==> config.mk <==
export PLATFORM = asap7
export DESIGN_NAME = digdug_vram_arbiter
export DESIGN_NICKNAME = d
export VERILOG_FILES = /design/src/rtl/digdug_vram_arbiter.sv
export SDC_FILE = /design/constraint.sdc
export NUM_CORES = 1
export LEC_CHECK = 0
export BUFFER_PORTS_ARGS = -buffer_cell BUFx2_ASAP7_75t_R
export CORE_MARGIN = 0.5
export CORE_UTILIZATION = 50
export CORNER = TC
export CTS_BUF_LIST = BUFx2_ASAP7_75t_R
export CTS_CLUSTER_DIAMETER = 8
export DETAILED_ROUTE_END_ITERATION = 6
export PLACE_DENSITY = 0.8
export SLEW_MARGIN = 20
export SYNTH_ARGS = -nofsm -noshare
export SYNTH_HDL_FRONTEND = slang
export SYNTH_SLANG_ARGS = --single-unit
==> constraint.sdc <==
# times in ps, capacitances in fF
create_clock -name CLK48M -period 475 [get_ports CLK48M]
set_input_delay 71.25 -clock CLK48M [delete_from_list [all_inputs] [get_ports CLK48M]]
set_output_delay 71.25 -clock CLK48M [all_outputs]
set_load 0.5 [all_outputs]
==> src/rtl/digdug_vram_arbiter.sv <==
// Time-division foreground VRAM arbiter: one 8-phase frame per pixel clock. Video reads
// in phases 0/1; CPUs are served round-robin in grant phases 2/4/6 and complete one phase later.
module digdug_vram_arbiter #(
  parameter int AW = 10,
  parameter int DW = 8
) (
  input  logic          CLK48M,
  input  logic          RESET,
  output logic [2:0]    PHASE,
  input  logic [AW-1:0] VSAD,
  output logic [DW-1:0] VSDT,
  input  logic          C0_REQ,
  input  logic          C0_WE,
  input  logic [AW-1:0] C0_AD,
  input  logic [DW-1:0] C0_DI,
  output logic [DW-1:0] C0_DO,
  output logic          C0_ACK,
  input  logic          C1_REQ,
  input  logic          C1_WE,
  input  logic [AW-1:0] C1_AD,
  input  logic [DW-1:0] C1_DI,
  output logic [DW-1:0] C1_DO,
  output logic          C1_ACK,
  input  logic          C2_REQ,
  input  logic          C2_WE,
  input  logic [AW-1:0] C2_AD,
  input  logic [DW-1:0] C2_DI,
  output logic [DW-1:0] C2_DO,
  output logic          C2_ACK,
  output logic [AW-1:0] RAMAD,
  output logic          RAMWE,
  output logic [DW-1:0] RAMDI,
  input  logic [DW-1:0] RAMDO
);

  logic [2:0]    phase_q;
  logic [2:0]    phase_nx;
  logic          grant_slot;
  logic [1:0]    last_q;
  logic [1:0]    win;
  logic [1:0]    cand;
  logic          win_valid;
  logic          pend_q;
  logic          pend_we_q;
  logic [1:0]    pend_id_q;
  logic [2:0]    ack_q;
  logic [DW-1:0] vsdt_q;
  logic [AW-1:0] ramad_q;
  logic          ramwe_q;
  logic [DW-1:0] ramdi_q;
  logic [DW-1:0] do_q [3];
  logic [2:0]    req;
  logic [2:0]    we;
  logic [AW-1:0] cpu_ad [3];
  logic [DW-1:0] cpu_di [3];

  assign req       = {C2_REQ, C1_REQ, C0_REQ};
  assign we        = {C2_WE, C1_WE, C0_WE};
  assign cpu_ad[0] = C0_AD;
  assign cpu_ad[1] = C1_AD;
  assign cpu_ad[2] = C2_AD;
  assign cpu_di[0] = C0_DI;
  assign cpu_di[1] = C1_DI;
  assign cpu_di[2] = C2_DI;

  // Outputs are registered one edge ahead, so slot decisions key off the phase being entered.
  assign phase_nx   = phase_q + 3'd1;
  assign grant_slot = ~phase_nx[0] & (phase_nx != 3'd0);

  // Round-robin scan LAST+1, LAST+2, LAST+3 (mod 3); first requester found wins.
  always_comb begin
    // NOTE: every variable gets a default before the loop so no path leaves it unassigned (no latch).
    win_valid = 1'b0;
    win       = last_q;
    cand      = last_q;
    for (int k = 0; k < 3; k++) begin
      cand = (cand == 2'd2) ? 2'd0 : cand + 2'd1;
      if (!win_valid && req[cand]) begin
        win_valid = 1'b1;
        win       = cand;
      end
    end
  end

  // NOTE: state uses non-blocking assignments so every register samples pre-edge values.
  always_ff @(posedge CLK48M) begin
    if (RESET) begin
      phase_q   <= 3'd0;
      last_q    <= 2'd2;
      pend_q    <= 1'b0;
      pend_we_q <= 1'b0;
      pend_id_q <= 2'd0;
      ack_q     <= 3'b000;
      vsdt_q    <= '0;
      ramad_q   <= '0;
      ramwe_q   <= 1'b0;
      ramdi_q   <= '0;
      for (int n = 0; n < 3; n++) do_q[n] <= '0;
    end else begin
      phase_q <= phase_nx;
      ramwe_q <= 1'b0;
      pend_q  <= 1'b0;
      ack_q   <= 3'b000;
      if (phase_q == 3'd1) vsdt_q <= RAMDO;
      // RAMDO is valid during the ACK cycle; pend_id_q still names that access here.
      if (ack_q != 3'b000 && !pend_we_q) do_q[pend_id_q] <= RAMDO;
      if (pend_q) ack_q <= 3'b001 << pend_id_q;
      if (phase_nx == 3'd0) begin
        ramad_q <= VSAD;
      end else if (grant_slot && win_valid) begin
        ramad_q   <= cpu_ad[win];
        ramwe_q   <= we[win];
        if (we[win]) ramdi_q <= cpu_di[win];
        last_q    <= win;
        pend_q    <= 1'b1;
        pend_id_q <= win;
        pend_we_q <= we[win];
      end
    end
  end

  assign PHASE  = phase_q;
  assign VSDT   = vsdt_q;
  assign RAMAD  = ramad_q;
  assign RAMDI  = ramdi_q;
  // Gated so a reset landing on a write slot aborts the write at the RAM's sampling edge.
  assign RAMWE  = ramwe_q & ~RESET;
  assign C0_ACK = ack_q[0];
  assign C1_ACK = ack_q[1];
  assign C2_ACK = ack_q[2];
  assign C0_DO  = do_q[0];
  assign C1_DO  = do_q[1];
  assign C2_DO  = do_q[2];

endmodule
======== Yosys cells after proc, flatten, opt, wreduce, memory -nomap -nowiden ========
Memory sizes are Yosys's and may differ from the RTL's.
Cells that the tools add are included.
word-level totals
  logic and storage cells ................. 84
  input port bits ......................... 80
  RAM bits ................................ 24
  flip-flop bits (word level) ............. 39
  memories kept ........................... 1
  output and inout bits ................... 57
memories
  memory  words  bits a word  rd ports  clocked after memory_dff  write ports  RTL line  text
  do_q    3      8            3         0                         3            51        logic [DW-1:0] do_q [3];
cells by class
  shifts and indexed selects .............. 1
  $add $sub $neg .......................... 4
  order comparisons ....................... 5
  bitwise gates (word level) .............. 8
  eq/ne operators ......................... 4
  reduce and logical (&&, ||, !) cells .... 17
  mux-type cells .......................... 34
operators with widths
  kind                                                      count
  two-way mux 10 bit                                        4
  two-way mux 8 bit                                         3
  binary-select mux 10 bit (select 2 bit)                   1
  binary-select mux 8 bit (select 2 bit)                    1
  two-way mux 1 bit                                         14
  two-way mux 2 bit                                         7
  < comparator 2 x 3 -> 1 bit, second input constant        4
  binary-select mux 1 bit (select 2 bit)                    4
  OR reduction 8 bit                                        1
  adder 2 x 1 -> 2 bit, second input constant               3
  == test 2 bit, second input constant                      3
  nonzero test 3 bit                                        2
  inverter 1 bit                                            5
  logical AND 1 bit                                         4
  OR reduction 2 bit                                        2
  adder 3 x 1 -> 3 bit, second input constant               1
  == test 3 x 1 -> 1 bit, second input constant             1
  greater-or-equal comparator 3 bit, second input constant  1
  logical NOT 1 bit                                         3
  logical NOT 3 bit                                         1
  inverter 2 -> 3 bit                                       1
  AND reduction 3 bit                                       1
  OR reduction 3 bit                                        1
  left shift 1 x 2 -> 3 bit, first input constant           1
  other kinds (3)                                           4

======== Longest topological paths before layout ========
Gate-level depths: netlist of the first run.
  word-level depth ........................ 17
  mapped depth ............................ 8
  gate-level depth less buffers ........... 5

======== Least setup slack after synthesis of the first run ========
No wires, ideal clock.
  path type ............................... input -> register
  from .................................... input port C0_REQ
  to ...................................... register ramdi_q[0], in the netlist RAMDI[0]
  required time ........................... 454.7 ps
  library setup time ...................... 20.3 ps
  path slack .............................. 187.2 ps
  stages .................................. 6
  arrival ................................. 267.5 ps
  path buffers ............................ 1
  cell sequence ........................... OR3x2 > NAND3x2 > AOI221x1 > BUFx6f > AOI21x1 > OA211x2
on the way
  cells in the longest elaborated chain, start to end .. 13
  elaborated cells between the ends (all ways) .. 24
  those cells by class .................... mux: 17; bitwise: 1; reduce/logical: 6
ends and longest elaborated chain
  element                                               RTL line  text
  from (decl)                                           12        input logic C0_REQ,
  binary-select mux 1 bit (select 2 bit)                78        if (!win_valid && req[cand]) begin
  two-way mux 1 bit (not written as such)               78
  two-way mux 1 bit                                     78
  logical NOT 1 bit                                     78
  logical AND 1 bit                                     78
  two-way mux 1 bit                                     78
  logical NOT 1 bit                                     78
  logical AND 1 bit                                     78
  two-way mux 2 bit                                     78
  inverter 2 -> 3 bit (not written as such)             113       if (we[win]) ramdi_q <= cpu_di[win];
  binary-select mux 8 bit (select 2 bit)                113
  two-way mux 8 bit (not written as such) (2 in a row)  113
  to (signal assigned)                                  113
  to (decl)                                             50        logic [DW-1:0] ramdi_q;
Parallel ways exist; a longest one is shown, timed or not. The select of a mux whose other input is x is not followed.
A chain may end at the register's enable or synchronous reset.

======== Worst setup path in the final report of the first run ========
  from .................................... register phase_q[2], in the netlist PHASE[2]
  to ...................................... register ramdi_q[0], in the netlist RAMDI[0]
on the way
  cells in the longest elaborated chain, start to end .. 5
  elaborated cells between the ends (all ways) .. 7
  those cells by class .................... add/sub: 1; bitwise: 2; reduce/logical: 4
ends and longest elaborated chain
  element                            RTL line  text
  from (decl)                        36        logic [2:0] phase_q;
  from (signal assigned)             100       phase_q <= phase_nx;
  adder 3 x 1 -> 3 bit (*)           67        assign phase_nx = phase_q + 3'd1;
  nonzero test 3 bit                 68        assign grant_slot = ~phase_nx[0] & (phase_nx != 3'd0);
  bitwise AND 1 bit                  68
  logical AND 1 bit                  110       end else if (grant_slot && win_valid) begin
  AND reduction 3 bit (no line) (*)  --
Every way passes the cells marked *; elsewhere a longest branch is shown, timed or not.

==> summary.md, run 1 <==
| Metric | Value |
|---|---|
| Die Wd | `around 11 um` |
| Crit path required time | `approximately 520 ps` |
| Slew HR | `48.2%` |
| Num CTS Buffers | `9` |
| Placed insts | `around 570` |
| Die Ht | `approximately 11 um` |
| Pins Over Slew Limit | `0` |
| Synthesized-area fraction occupied by adder cells | `0%` |
| Antenna diodes | `0` |
| Row cnt | `36` |
| GR Overflow Total | `0` |
| Ys flop type | `DFFHQNx1` |
| Simple-gate area share of the yosys netlist | `approximately an eighth` |
| I/O Buffers | `136` |
| Maximum buffer depth of the clock tree | `2` |
| Worst VDD drop | `roughly 1900 uV` |
| Most area-consuming cells after synthesis | `DFFHQNx1 (38%), INVx1 (6.7%), OAI21x1 (6.3%)` |
| Seq/Total Area, Yosys | `between 30% and 40%` |
| Fin area | `59.0 um^2` |
| Max Cap Viol | `0` |
| Maximum fanout along the worst path | `18` |
| Most area-hungry cell type in the Yosys netlist | `DFFHQNx1` |
| Worst Path Arrival | `between 400 and 500 ps` |
| Main combinational cell family by area after synthesis | `compound AO/OA/AOI/OAI gates` |
| Global-route M3 utilization | `around a fifth` |
| Worst-Skew Late Latency | `roughly 61 ps` |
| Initial Utilization | `50.8%` |
| Synth Instances | `384` |
| Largest net degree at the start of global routing | `43` |
| GRT M4 Usage | `under 10%` |
| Final wirelength | `~930 um` |
| Final-stage net count | `roughly 590` |
| Drt drc | `0` |
| Share of layout cells above drive strength 1 | `around 44%` |
| Synth Register Bits | `a little over 60` |
| Area of the multi-input gates | `24.6 um^2` |
| Distinct cells, synth | `26` |
| CP Buf/Inv Count | `0` |
| Final setup fails | `0` |
| Vias in the first global route | `about 3,600` |
| Placer Congestion | `roughly 0.53` |
| Clock slew at reported path FFs | `a little over 30 ps` |
| Compound-Gate Fraction of Synth Area | `~38%` |
| First-pass GRT wire length | `about 1500 um` |
| Layout area overhead | `23.0%` |
| WL per Instance | `1.60 um` |
| Post-synth top area share | `a little under two fifths` |
| Iteration-0 DRC Markers | `65` |
| FF+latch area | `between 15 and 20 um^2` |
| Mean Syn Cell Area | `roughly 0.12 um^2` |
| Fin crit share | `between 70% and 80%` |
| Critical Path Source Type | `flop` |
| GRT Util Overall | `10.1%` |
| Sink Count | `between 60 and 70` |
| Hold WC Path Type | `in -> reg` |
| CP endpoint kind | `flop` |
| XOR/XNOR share of the synthesized area | `0.334%` |
| Pwr per Cell Area | `approximately 5700 nW/um^2` |
| Total setup buffers inserted after CTS | `0` |
| Hold Buf Count CTS | `0` |
| Slew @ Worst Pin | `166 ps` |
| DP Area | `between 50 and 60 um^2` |
| Run status | `completed` |
| Worst path top cell family by delay | `compound AO/OA/AOI/OAI gates` |
| Critical path type | `reg -> reg` |
| IO Count | `about 140` |
| Layout Cells excl Fill | `slightly below 600` |
| Detail Route Antenna Nets | `0` |
| Fin. Hold Viols | `0` |
| Core area | `94.5 um^2` |
| Post-cts sizing count | `0` |
| Total power draw | `around 340 uW` |
| DP HPWL | `roughly 750 um` |
| Unrepaired setup endpoints after global routing | `no` |
| Static Leakage | `a little over 0.05 uW` |
| # H-tree levels | `3` |
| Crit-path cells | `OR2x2 -> NAND3x2 -> AOI221x1 -> AOI21x1 -> OA211x2` |
| Final Util | `62.4%` |
| CTS tree | `built` |
| Worst path slowest cell | `AOI221x1` |
| Final worst clock skew | `6.35 ps` |
| Yosys Warn Count | `1` |
| Detailed Routing Iterations Pass 1 | `4` |
| Final-layout fill cell count | `about 550` |
| Commonest cells in the netlist | `INVx1 (74), DFFHQNx1 (62), NAND2x1 (33)` |
| Syn nets | `between 400 and 500` |
| Die Area | `117 um^2` |
| Root Buffer | `BUFx2` |
| Most numerous cell in the Yosys netlist | `INVx1` |
| Vias per cell | `roughly 6.4` |
| GRT M2 Usage | `a little under a quarter` |
| Min cycle time layout | `357 ps` |
| Max incr delay on CP | `around 83 ps` |
| GRT Max-Usage Layer | `M2` |
| TNS Setup | `0 ps` |
| Max Fclk | `between 2 and 3 GHz` |
| Post-Syn Area | `about 48 um^2` |
| Post-synth ARST share | `0%` |
| Detailed-route via count | `between 3,000 and 4,000` |
[worst min-delay path, stage by stage]
cell and delay [ps]:
BUFx2 16, AOI21x1 11, AOI21x1 9
[cells in the final DEF, fill, tap and decap left out, drive strengths merged, types with 10 or more instances in the layout]
master,n
BUF,147
AOI21,23
AO21,21
AO221,10
DFFHQN,62
INV,79
OA211,25
NAND2,33
OA21,28
OAI21,26
[through the flow]
step | setup WS, ps | hold WS, ps
final | 118 | 28.5
after global routing | 98.4 | 24.2
after CTS | 117 | 27.4
after detailed placement | 64.3 | 67.1
after global placement | 68.6 | 66.9
after floorplan | 187 | 65.9
[state kept, by name (all words and copies together), names as in the netlist]
| register | count |
|---|---|
| pend_id_q | 1 |
| ramwe_q | 1 |
| VSDT | 8 |
| RAMDI | 8 |
| do_q | 24 |
| ack_q | 3 |
| PHASE | 3 |
| last_q | 2 |
| pend_q | 1 |
| RAMAD | 10 |
| pend_we_q | 1 |
[path summary, 6_finish.rpt]
check	from	slack, ps	cells past startpoint	end
worst max-delay path	PHASE[2]$_SDFF_PP0_	118	5	RAMDI[0]$_SDFFE_PP0P_
worst min-delay path	C1_AD[8]	28	3	RAMAD[8]$_SDFFE_PP0P_
worst min register to register	pend_id_q[1]$_SDFFE_PP0P_	66	1	ack_q[0]$_SDFF_PP0_
worst max register to register	PHASE[2]$_SDFF_PP0_	118	5	RAMDI[0]$_SDFFE_PP0P_
[cell type report]
| cell class | count | area share (%) |
|---|---|---|
| clock inverters | 4 | 0.395 |
| flip-flops and latches | 62 | 30.6 |
| clock buffers | 10 | 1.24 |
| inverters | 75 | 5.59 |
| repair buffers | 137 | 17.0 |
| multi-input cells | 221 | 41.6 |
| well taps | 72 | 3.56 |
[report_power, final]
part	internal [uW]	switching, uW	total, uW	leakage [uW]
Combinational	45.0	41.2	86.2	0.0364
Clock	23.1	50.9	73.9	0.000887
Sequential	168	6.81	175	0.0138
Total	236	98.8	335	0.0510
[kinds of logic after synthesis]
| kind of cell | Yosys count |
|---|---|
| AOI/OAI and AO/OA | 151 |
| xor gates and xnor gates | 1 |
| buffers and inverters | 101 |
| and+or+nand+nor | 69 |
| DFF | 62 |
[per-layer routing]
| layer | share of wire, % | wire (um) |
|---|---|---|
| M5 | 4.2 | 39 |
| M3 | 47 | 439 |
| M2 | 38 | 352 |
| M6 | 0 | 0 |
| M4 | 11 | 98 |
| M7 | 0 | 0 |
No activity file was read; power rests on OpenSTA's default activity.
==> run 2, diff against run 1 <==
- ABC_AREA: default -> 1
- CORE_UTILIZATION: 50 -> 47
- PLACE_DENSITY: 0.8 -> 0.79
- clock period: 475 -> 310 ps (I/O delays scaled with it)
==> summary.md, run 2 <==
| Metric | Value |
|---|---|
| Num CTS Buffers | `9 (unchanged)` |
| GRT Util Overall | `10.8% (+0.63 points)` |
| Largest net degree at the start of global routing | `23 (-47%)` |
| Vias per cell | `6.23 (-2.7%)` |
| Layout area overhead | `37.8%` |
| XOR/XNOR share of the synthesized area | `0% (-0.33 points)` |
| Slew HR | `76.3% (+28 points)` |
| Slack of the critical path | `-48.2 ps (-166 ps)` |
| Post-synth top area share | `36.9% (-0.79 points)` |
| Worst Path Arrival | `407 ps (+4 ps)` |
| Core area | `101 um^2 (+7.3%)` |
| Final worst clock skew | `5.01 ps (-1.34 ps)` |
| Detailed-route via count | `4,104 (+10%)` |
| Critical path type | `reg -> reg` |
| Crit path required time | `359 ps (-162 ps)` |
| Hold WC Path Type | `in -> reg` |
| Mean Syn Cell Area | `0.127 um^2 (+1.9%)` |
| Detail Route Antenna Nets | `0 (unchanged)` |
| Most frequent cells in the layout | `BUFx2 (172), INVx1 (78), DFFHQNx1 (62)` |
| Max Fclk | `2.79 GHz (-0.26%)` |
| CTS tree | `built` |
| IO Count | `137 (unchanged)` |
| Compound-Gate Fraction of Synth Area | `30.6% (-7.2 points)` |
| Placed insts | `609 (+7.4%)` |
| Initial Utilization | `48.3% (-2.5 points)` |
| Max reg flops | `24 (unchanged)` |
| Antenna diodes | `0 (unchanged)` |
| Fin area | `67.5 um^2 (+14%)` |
| Largest Register | `do_q` |
| First-pass GRT wire length | `1730 um (+15%)` |
| Die Wd | `11.2 um (+3.8%)` |
| Placer Congestion | `0.578 (+8.9%)` |
| Die Area | `126 um^2 (+7.8%)` |
| Final-stage net count | `660 (+13%)` |
| Drt drc | `0 (unchanged)` |
| Distinct cells, synth | `29 (+12%)` |
| Clock slew at reported path FFs | `41 ps (+10 ps)` |
| Syn nets | `465 (+0.22%)` |
| Simple-gate area share of the yosys netlist | `20.2% (+7.1 points)` |
| Seq/Total Area, Yosys | `36.9% (-0.79 points)` |
| Root Buffer | `BUFx2` |
| Commonest cells in the netlist | `INVx1 (79), DFFHQNx1 (62), OAI21x1 (41)` |
| Max Cap Viol | `0 (unchanged)` |
| Synthesized-area fraction occupied by adder cells | `0% (unchanged)` |
| Most numerous cell in the Yosys netlist | `INVx1` |
| Synth Instances | `385 (+0.26%)` |
| Die Ht | `11.2 um (+3.8%)` |
| Static Leakage | `0.0600 uW (+17%)` |
| Yosys Warn Count | `1 (unchanged)` |
| Layout Cells excl Fill | `659 (+13%)` |
| Maximum fanout along the worst path | `5 (-13)` |
| Fin crit share | `116% (+40 points)` |
| Iteration-0 DRC Markers | `46 (-29%)` |
| Sink Count | `62 (unchanged)` |
| Vias in the first global route | `3,997 (+12%)` |
| DP Area | `62.6 um^2 (+7.9%)` |
| Slew @ Worst Pin | `75.9 ps (-89.9 ps)` |
| Final wirelength | `1100 um (+18%)` |
| Failing checks | `negative setup slack` |
| Row cnt | `37 (+2.8%)` |
| Maximum buffer depth of the clock tree | `2 (unchanged)` |
| Critical Path Source Type | `flop` |
| DP HPWL | `841 um (+12%)` |
| # H-tree levels | `3 (unchanged)` |
| Min cycle time layout | `358 ps (+0.937 ps)` |
| Most area-hungry cell type in the Yosys netlist | `DFFHQNx1` |
| Final-layout fill cell count | `505 (-7.5%)` |
| Pins Over Slew Limit | `0 (unchanged)` |
| Ys flop type | `DFFHQNx1` |
| CP endpoint kind | `flop` |
| Unrepaired setup endpoints after global routing | `yes` |
| Pwr per Cell Area | `9610 nW/um^2 (+69%)` |
| Post-synth ARST share | `0% (unchanged)` |
| Share of layout cells above drive strength 1 | `47.7% (+3.3 points)` |
| Post-Syn Area | `49.0 um^2 (+2.1%)` |
| I/O Buffers | `136 (unchanged)` |
| Worst VDD drop | `4070 uV (+110%)` |
| Detailed Routing Iterations Pass 1 | `4 (unchanged)` |
| WL per Instance | `1.67 um (+4.3%)` |
| Most area-consuming cells after synthesis | `DFFHQNx1 (37%), OAI21x1 (9.8%), INVx1 (7.1%)` |
| Synth Register Bits | `62 (unchanged)` |
| Fin. Hold Viols | `0 (unchanged)` |
| Main combinational cell family by area after synthesis | `compound AO/OA/AOI/OAI gates` |
| Final setup fails | `21 (+21)` |
| Run status | `complete, but fails checks` |
| Commonest non-fill, non-tap cell in the layout | `BUFx2` |
| Worst-Skew Late Latency | `65 ps (+4 ps)` |
| GR Overflow Total | `0 (unchanged)` |
==> run 2: cell families after synthesis <==
| kind of cell | after synthesis |
|---|---|
| AOI/OAI and AO/OA | 125 |
| buffers and inverters | 105 |
| and+or+nand+nor | 93 |
| DFF | 62 |
==> run 2: routing by layer <==
layer  wire (um)  track usage [%]
M2           386             22.2
M4           121             4.17
M3           539             22.2
M6             0                0
M7             0                0
M5            52             3.81
==> run 2: critical path, stage by stage (launching register included) <==
cell,delay (ps)
DFFHQNx1,63
BUFx6f,28
INVx6,11
NAND3x1,14
INVx1,18
NOR2x2,20
NAND2x1,25
NOR2x2,18
BUFx3,22
AOI21x1,12
OAI21x1,13
AOI21x1,14
OAI21x1,20
BUFx3,29
BUFx3,22
OAI22x1,11
==> run 2: timing repair <==
item / 4_1_cts / 5_1_grt
gates resized for setup: 3 / 15
pin swaps: 2 / 2
endpoints found under the hold margin: 25 / 3
setup buffers: 0 / 4
cloned: 1 / 4
setup endpoints to repair: 21 / 23
hold buffers: 25 / 1
==> run 2: final timing paths <==
check                    startpoint                      to  depth (start not counted)  slack (ps)
min                        C1_AD[2]   RAMAD[2]$_SDFFE_PP0P_                          4          10
min reg2reg  pend_we_q$_SDFFE_PP0P_  pend_we_q$_SDFFE_PP0P_                          1          52
max          last_q[0]$_SDFFE_PP0P_  pend_we_q$_SDFFE_PP0P_                         15         -48
max reg2reg  last_q[0]$_SDFFE_PP0P_  pend_we_q$_SDFFE_PP0P_                         15         -48
==> run 2: layout make-up <==
class | instances | area [um^2] | share of cell area, %
Timing Repair Buffer | 204 | 16.3 | 24.1
Inverter | 84 | 3.91 | 5.79
Clock buffer | 9 | 0.656 | 0.972
Multi-Input combinational cell | 219 | 25.5 | 37.8
Tap cell | 74 | 2.16 | 3.20
Sequential cell | 62 | 18.1 | 26.8
Clock inverter | 7 | 0.904 | 1.34
==> run 2: per-stage QoR <==
stage	setup TNS [ps]	setup WS [ps]	hold slack (ps)	utilization, %	total power [uW]
floorplan	-652	-36.7	51.0	-	429
global placement	-640	-34.9	53.3	61.7	487
detailed placement	-765	-40.5	54.2	61.7	489
CTS	-838	-45.1	0.172	65.3	635
global route	-1162	-61.9	5.46	66.6	668
finish	-859	-48.2	10.5	66.6	649
==> run 2: power breakdown <==
group / internal [uW] / switching, uW
clock network: 42.9 / 106
registers: 257 / 7.92
logic: 114 / 120
==> run 3, diff against run 2 <==
- CORE_MARGIN: 0.5 -> default
==> summary.md, run 3 (synthesized netlist as in run 2, its figures left out) <==
| Metric | Value |
|---|---|
| Sw power | `233 uW (-0.37%)` |
| Static Leakage | `0.0600 uW (+0.11%)` |
| Combinational share of power | `36.6% (+0.4 points)` |
| Die Wd | `12.2 um (+8.9%)` |
| Drt drc | `0 (unchanged)` |
| Final worst clock skew | `6.24 ps (+1.22 ps)` |
| Largest net degree at the start of global routing | `23 (unchanged)` |
| Placed insts | `608 (-0.16%)` |
| WL per Instance | `1.79 um (+7.0%)` |
| Row cnt | `37 (unchanged)` |
| Unrepaired setup endpoints after global routing | `yes` |
| Vias per cell | `6.27 (+0.66%)` |
| Failing checks | `negative setup slack` |
| Run status | `complete, but fails checks` |
| IO Count | `137 (unchanged)` |
| CTS tree | `built` |
| GR Overflow Total | `0 (unchanged)` |
| Detailed Routing Iterations Pass 1 | `5 (+1)` |
| Vias in the first global route | `4,190 (+4.8%)` |
| Fin crit share | `118% (+2.0 points)` |
| Pins Over Slew Limit | `0 (unchanged)` |
| Most frequent cells in the layout | `BUFx2 (172), INVx1 (79), DFFHQNx1 (62)` |
| Min cycle time layout | `364 ps (+6.11 ps)` |
| First-pass GRT wire length | `1920 um (+11%)` |
| Max Fclk | `2.74 GHz (-1.7%)` |
| Maximum fanout along the worst path | `6 (+1)` |
| Sequential share of power | `40.9% (about the same)` |
| Final setup fails | `22 (+4.8%)` |
| Slack of the critical path | `-54.3 ps (-6.11 ps)` |
| CP endpoint kind | `flop` |
| Detail Route Antenna Nets | `0 (unchanged)` |
| Final Util | `67.0% (+0.43 points)` |
| Max Cap Viol | `0 (unchanged)` |
| DP HPWL | `910 um (+8.2%)` |
| P_int | `414 uW (-0.23%)` |
| Core area | `101 um^2 (unchanged)` |
| Sw Share | `36.0% (about the same)` |
| Layout area overhead | `38.7%` |
| Die Ht | `12.2 um (+8.9%)` |
| Final-stage net count | `663 (+0.45%)` |
| Fin area | `67.9 um^2 (+0.65%)` |
| # H-tree levels | `3 (unchanged)` |
| GRT Util Overall | `9.83% (-0.93 points)` |
| Initial Utilization | `48.3% (unchanged)` |
| Maximum buffer depth of the clock tree | `2 (unchanged)` |
| Antenna diodes | `0 (unchanged)` |
| Final wirelength | `1180 um (+7.5%)` |
| Iteration-0 DRC Markers | `62 (+35%)` |
| Max reg flops | `24 (unchanged)` |
| Crit path required time | `361 ps (+2 ps)` |
| Slew HR | `76.3% (about the same)` |
| Layout Cells excl Fill | `662 (+0.46%)` |
| Critical path type | `reg -> reg` |
| Slew @ Worst Pin | `75.7 ps (-0.215 ps)` |
| Worst VDD drop | `3750 uV (-7.7%)` |
| Commonest non-fill, non-tap cell in the layout | `BUFx2` |
| Total power draw | `647 uW (-0.28%)` |
| Fin. Hold Viols | `0 (unchanged)` |
| I/O Buffers | `136 (unchanged)` |
| Root Buffer | `BUFx2` |
| Place WS | `-41.0 ps (-0.471 ps)` |
| Pwr per Cell Area | `9520 nW/um^2 (-0.92%)` |
| Detailed-route via count | `4,150 (+1.1%)` |
| Placer Congestion | `0.585 (+1.2%)` |
| Num CTS Buffers | `9 (unchanged)` |
| Largest Register | `do_q` |
| Die Area | `149 um^2 (+19%)` |
| DP Area | `62.4 um^2 (-0.23%)` |
| Worst-Skew Late Latency | `64 ps (about the same)` |
| Hold WC Path Type | `in -> reg` |
| Clock network power share | `22.4% (-0.5 points)` |
| Share of layout cells above drive strength 1 | `48.3% (+0.61 points)` |
| Critical Path Source Type | `flop` |
| Clock slew at reported path FFs | `40 ps (about the same)` |
| Worst Path Arrival | `416 ps (+8 ps)` |
| Sink Count | `62 (unchanged)` |
run 3: changes by cell type in the layout (fill, tap and decap cells not counted), sizes merged:
cell,change
BUF,+3
CKINVDC,+1
INV,-1
run 3: timing repair:
| item | in CTS | in global routing |
|---|---|---|
| endpoints found under the setup margin | 20 | 23 |
| gates resized for setup | 10 | 8 |
| hold buffers | 18 | 8 |
| setup buffers | 5 | 1 |
| hold endpoints to repair | 9 | 20 |
| pin swaps | 12 | 5 |
| gates cloned | 5 | 1 |
run 3: final timing paths:
kind / start / end / slack [ps] / cells past startpoint
hold reg to reg: pend_we_q$_SDFFE_PP0P_ / pend_we_q$_SDFFE_PP0P_ / 54 / 1
setup reg to reg: last_q[1]$_SDFFE_PP1P_ / RAMAD[6]$_SDFFE_PP0P_ / -54 / 14
hold / removal: C1_AD[4] / RAMAD[4]$_SDFFE_PP0P_ / 13 / 4
setup / recovery: last_q[1]$_SDFFE_PP1P_ / RAMAD[6]$_SDFFE_PP0P_ / -54 / 14
run 3: metal layers:
layer,vias up,routed length [um],GRT usage (%)
M3,285,577,20.0
M2,2128,408,20.1
M1,1667,-,-
M4,70,138,4.89
M6,0,0,0
M7,-,0,0
M5,0,58,3.07
run 3: power by group through the flow:
stage / Combinational [uW] / Clock, uW / Sequential [uW]
2_1_floorplan: 154 / 0 / 274
3_3_place_gp: 211 / 0 / 275
3_5_place_dp: 213 / 0 / 276
4_1_cts: 231 / 146 / 265
5_1_grt: 248 / 154 / 266
6_report: 237 / 145 / 265
run 3: cell type report:
class | instances | area (um^2)
multi-input cells | 219 | 25.5
fillers | 513 | 33.5
flip-flops and latches | 62 | 18.1
well taps | 74 | 2.16
clock buffers | 9 | 0.656
repair buffers | 207 | 16.6
clock inverters | 7 | 1.09
inverters | 84 | 3.89
run 3: worst max-delay path: stages, from the launching register on:
cell and delay, ps:
DFFHQNx1 70, BUFx6f 31, INVx6 12, NAND2x2 13
OAI21x1 13, NOR2x1 21, NAND2x1 25, NOR2x2 18
NAND2x2 20, NAND2x2 21, BUFx3 28, NOR2x2 22
BUFx6f 27, AOI21x1 12, AOI21x1 13
run 3: through the flow:
stage	hold WS, ps	TNS [ps]
after detailed placement	53.3	-759
final	13.0	-1017
after floorplan	51.0	-652
after global routing	6.69	-1333
after global placement	53.3	-642
after CTS	0.0470	-886
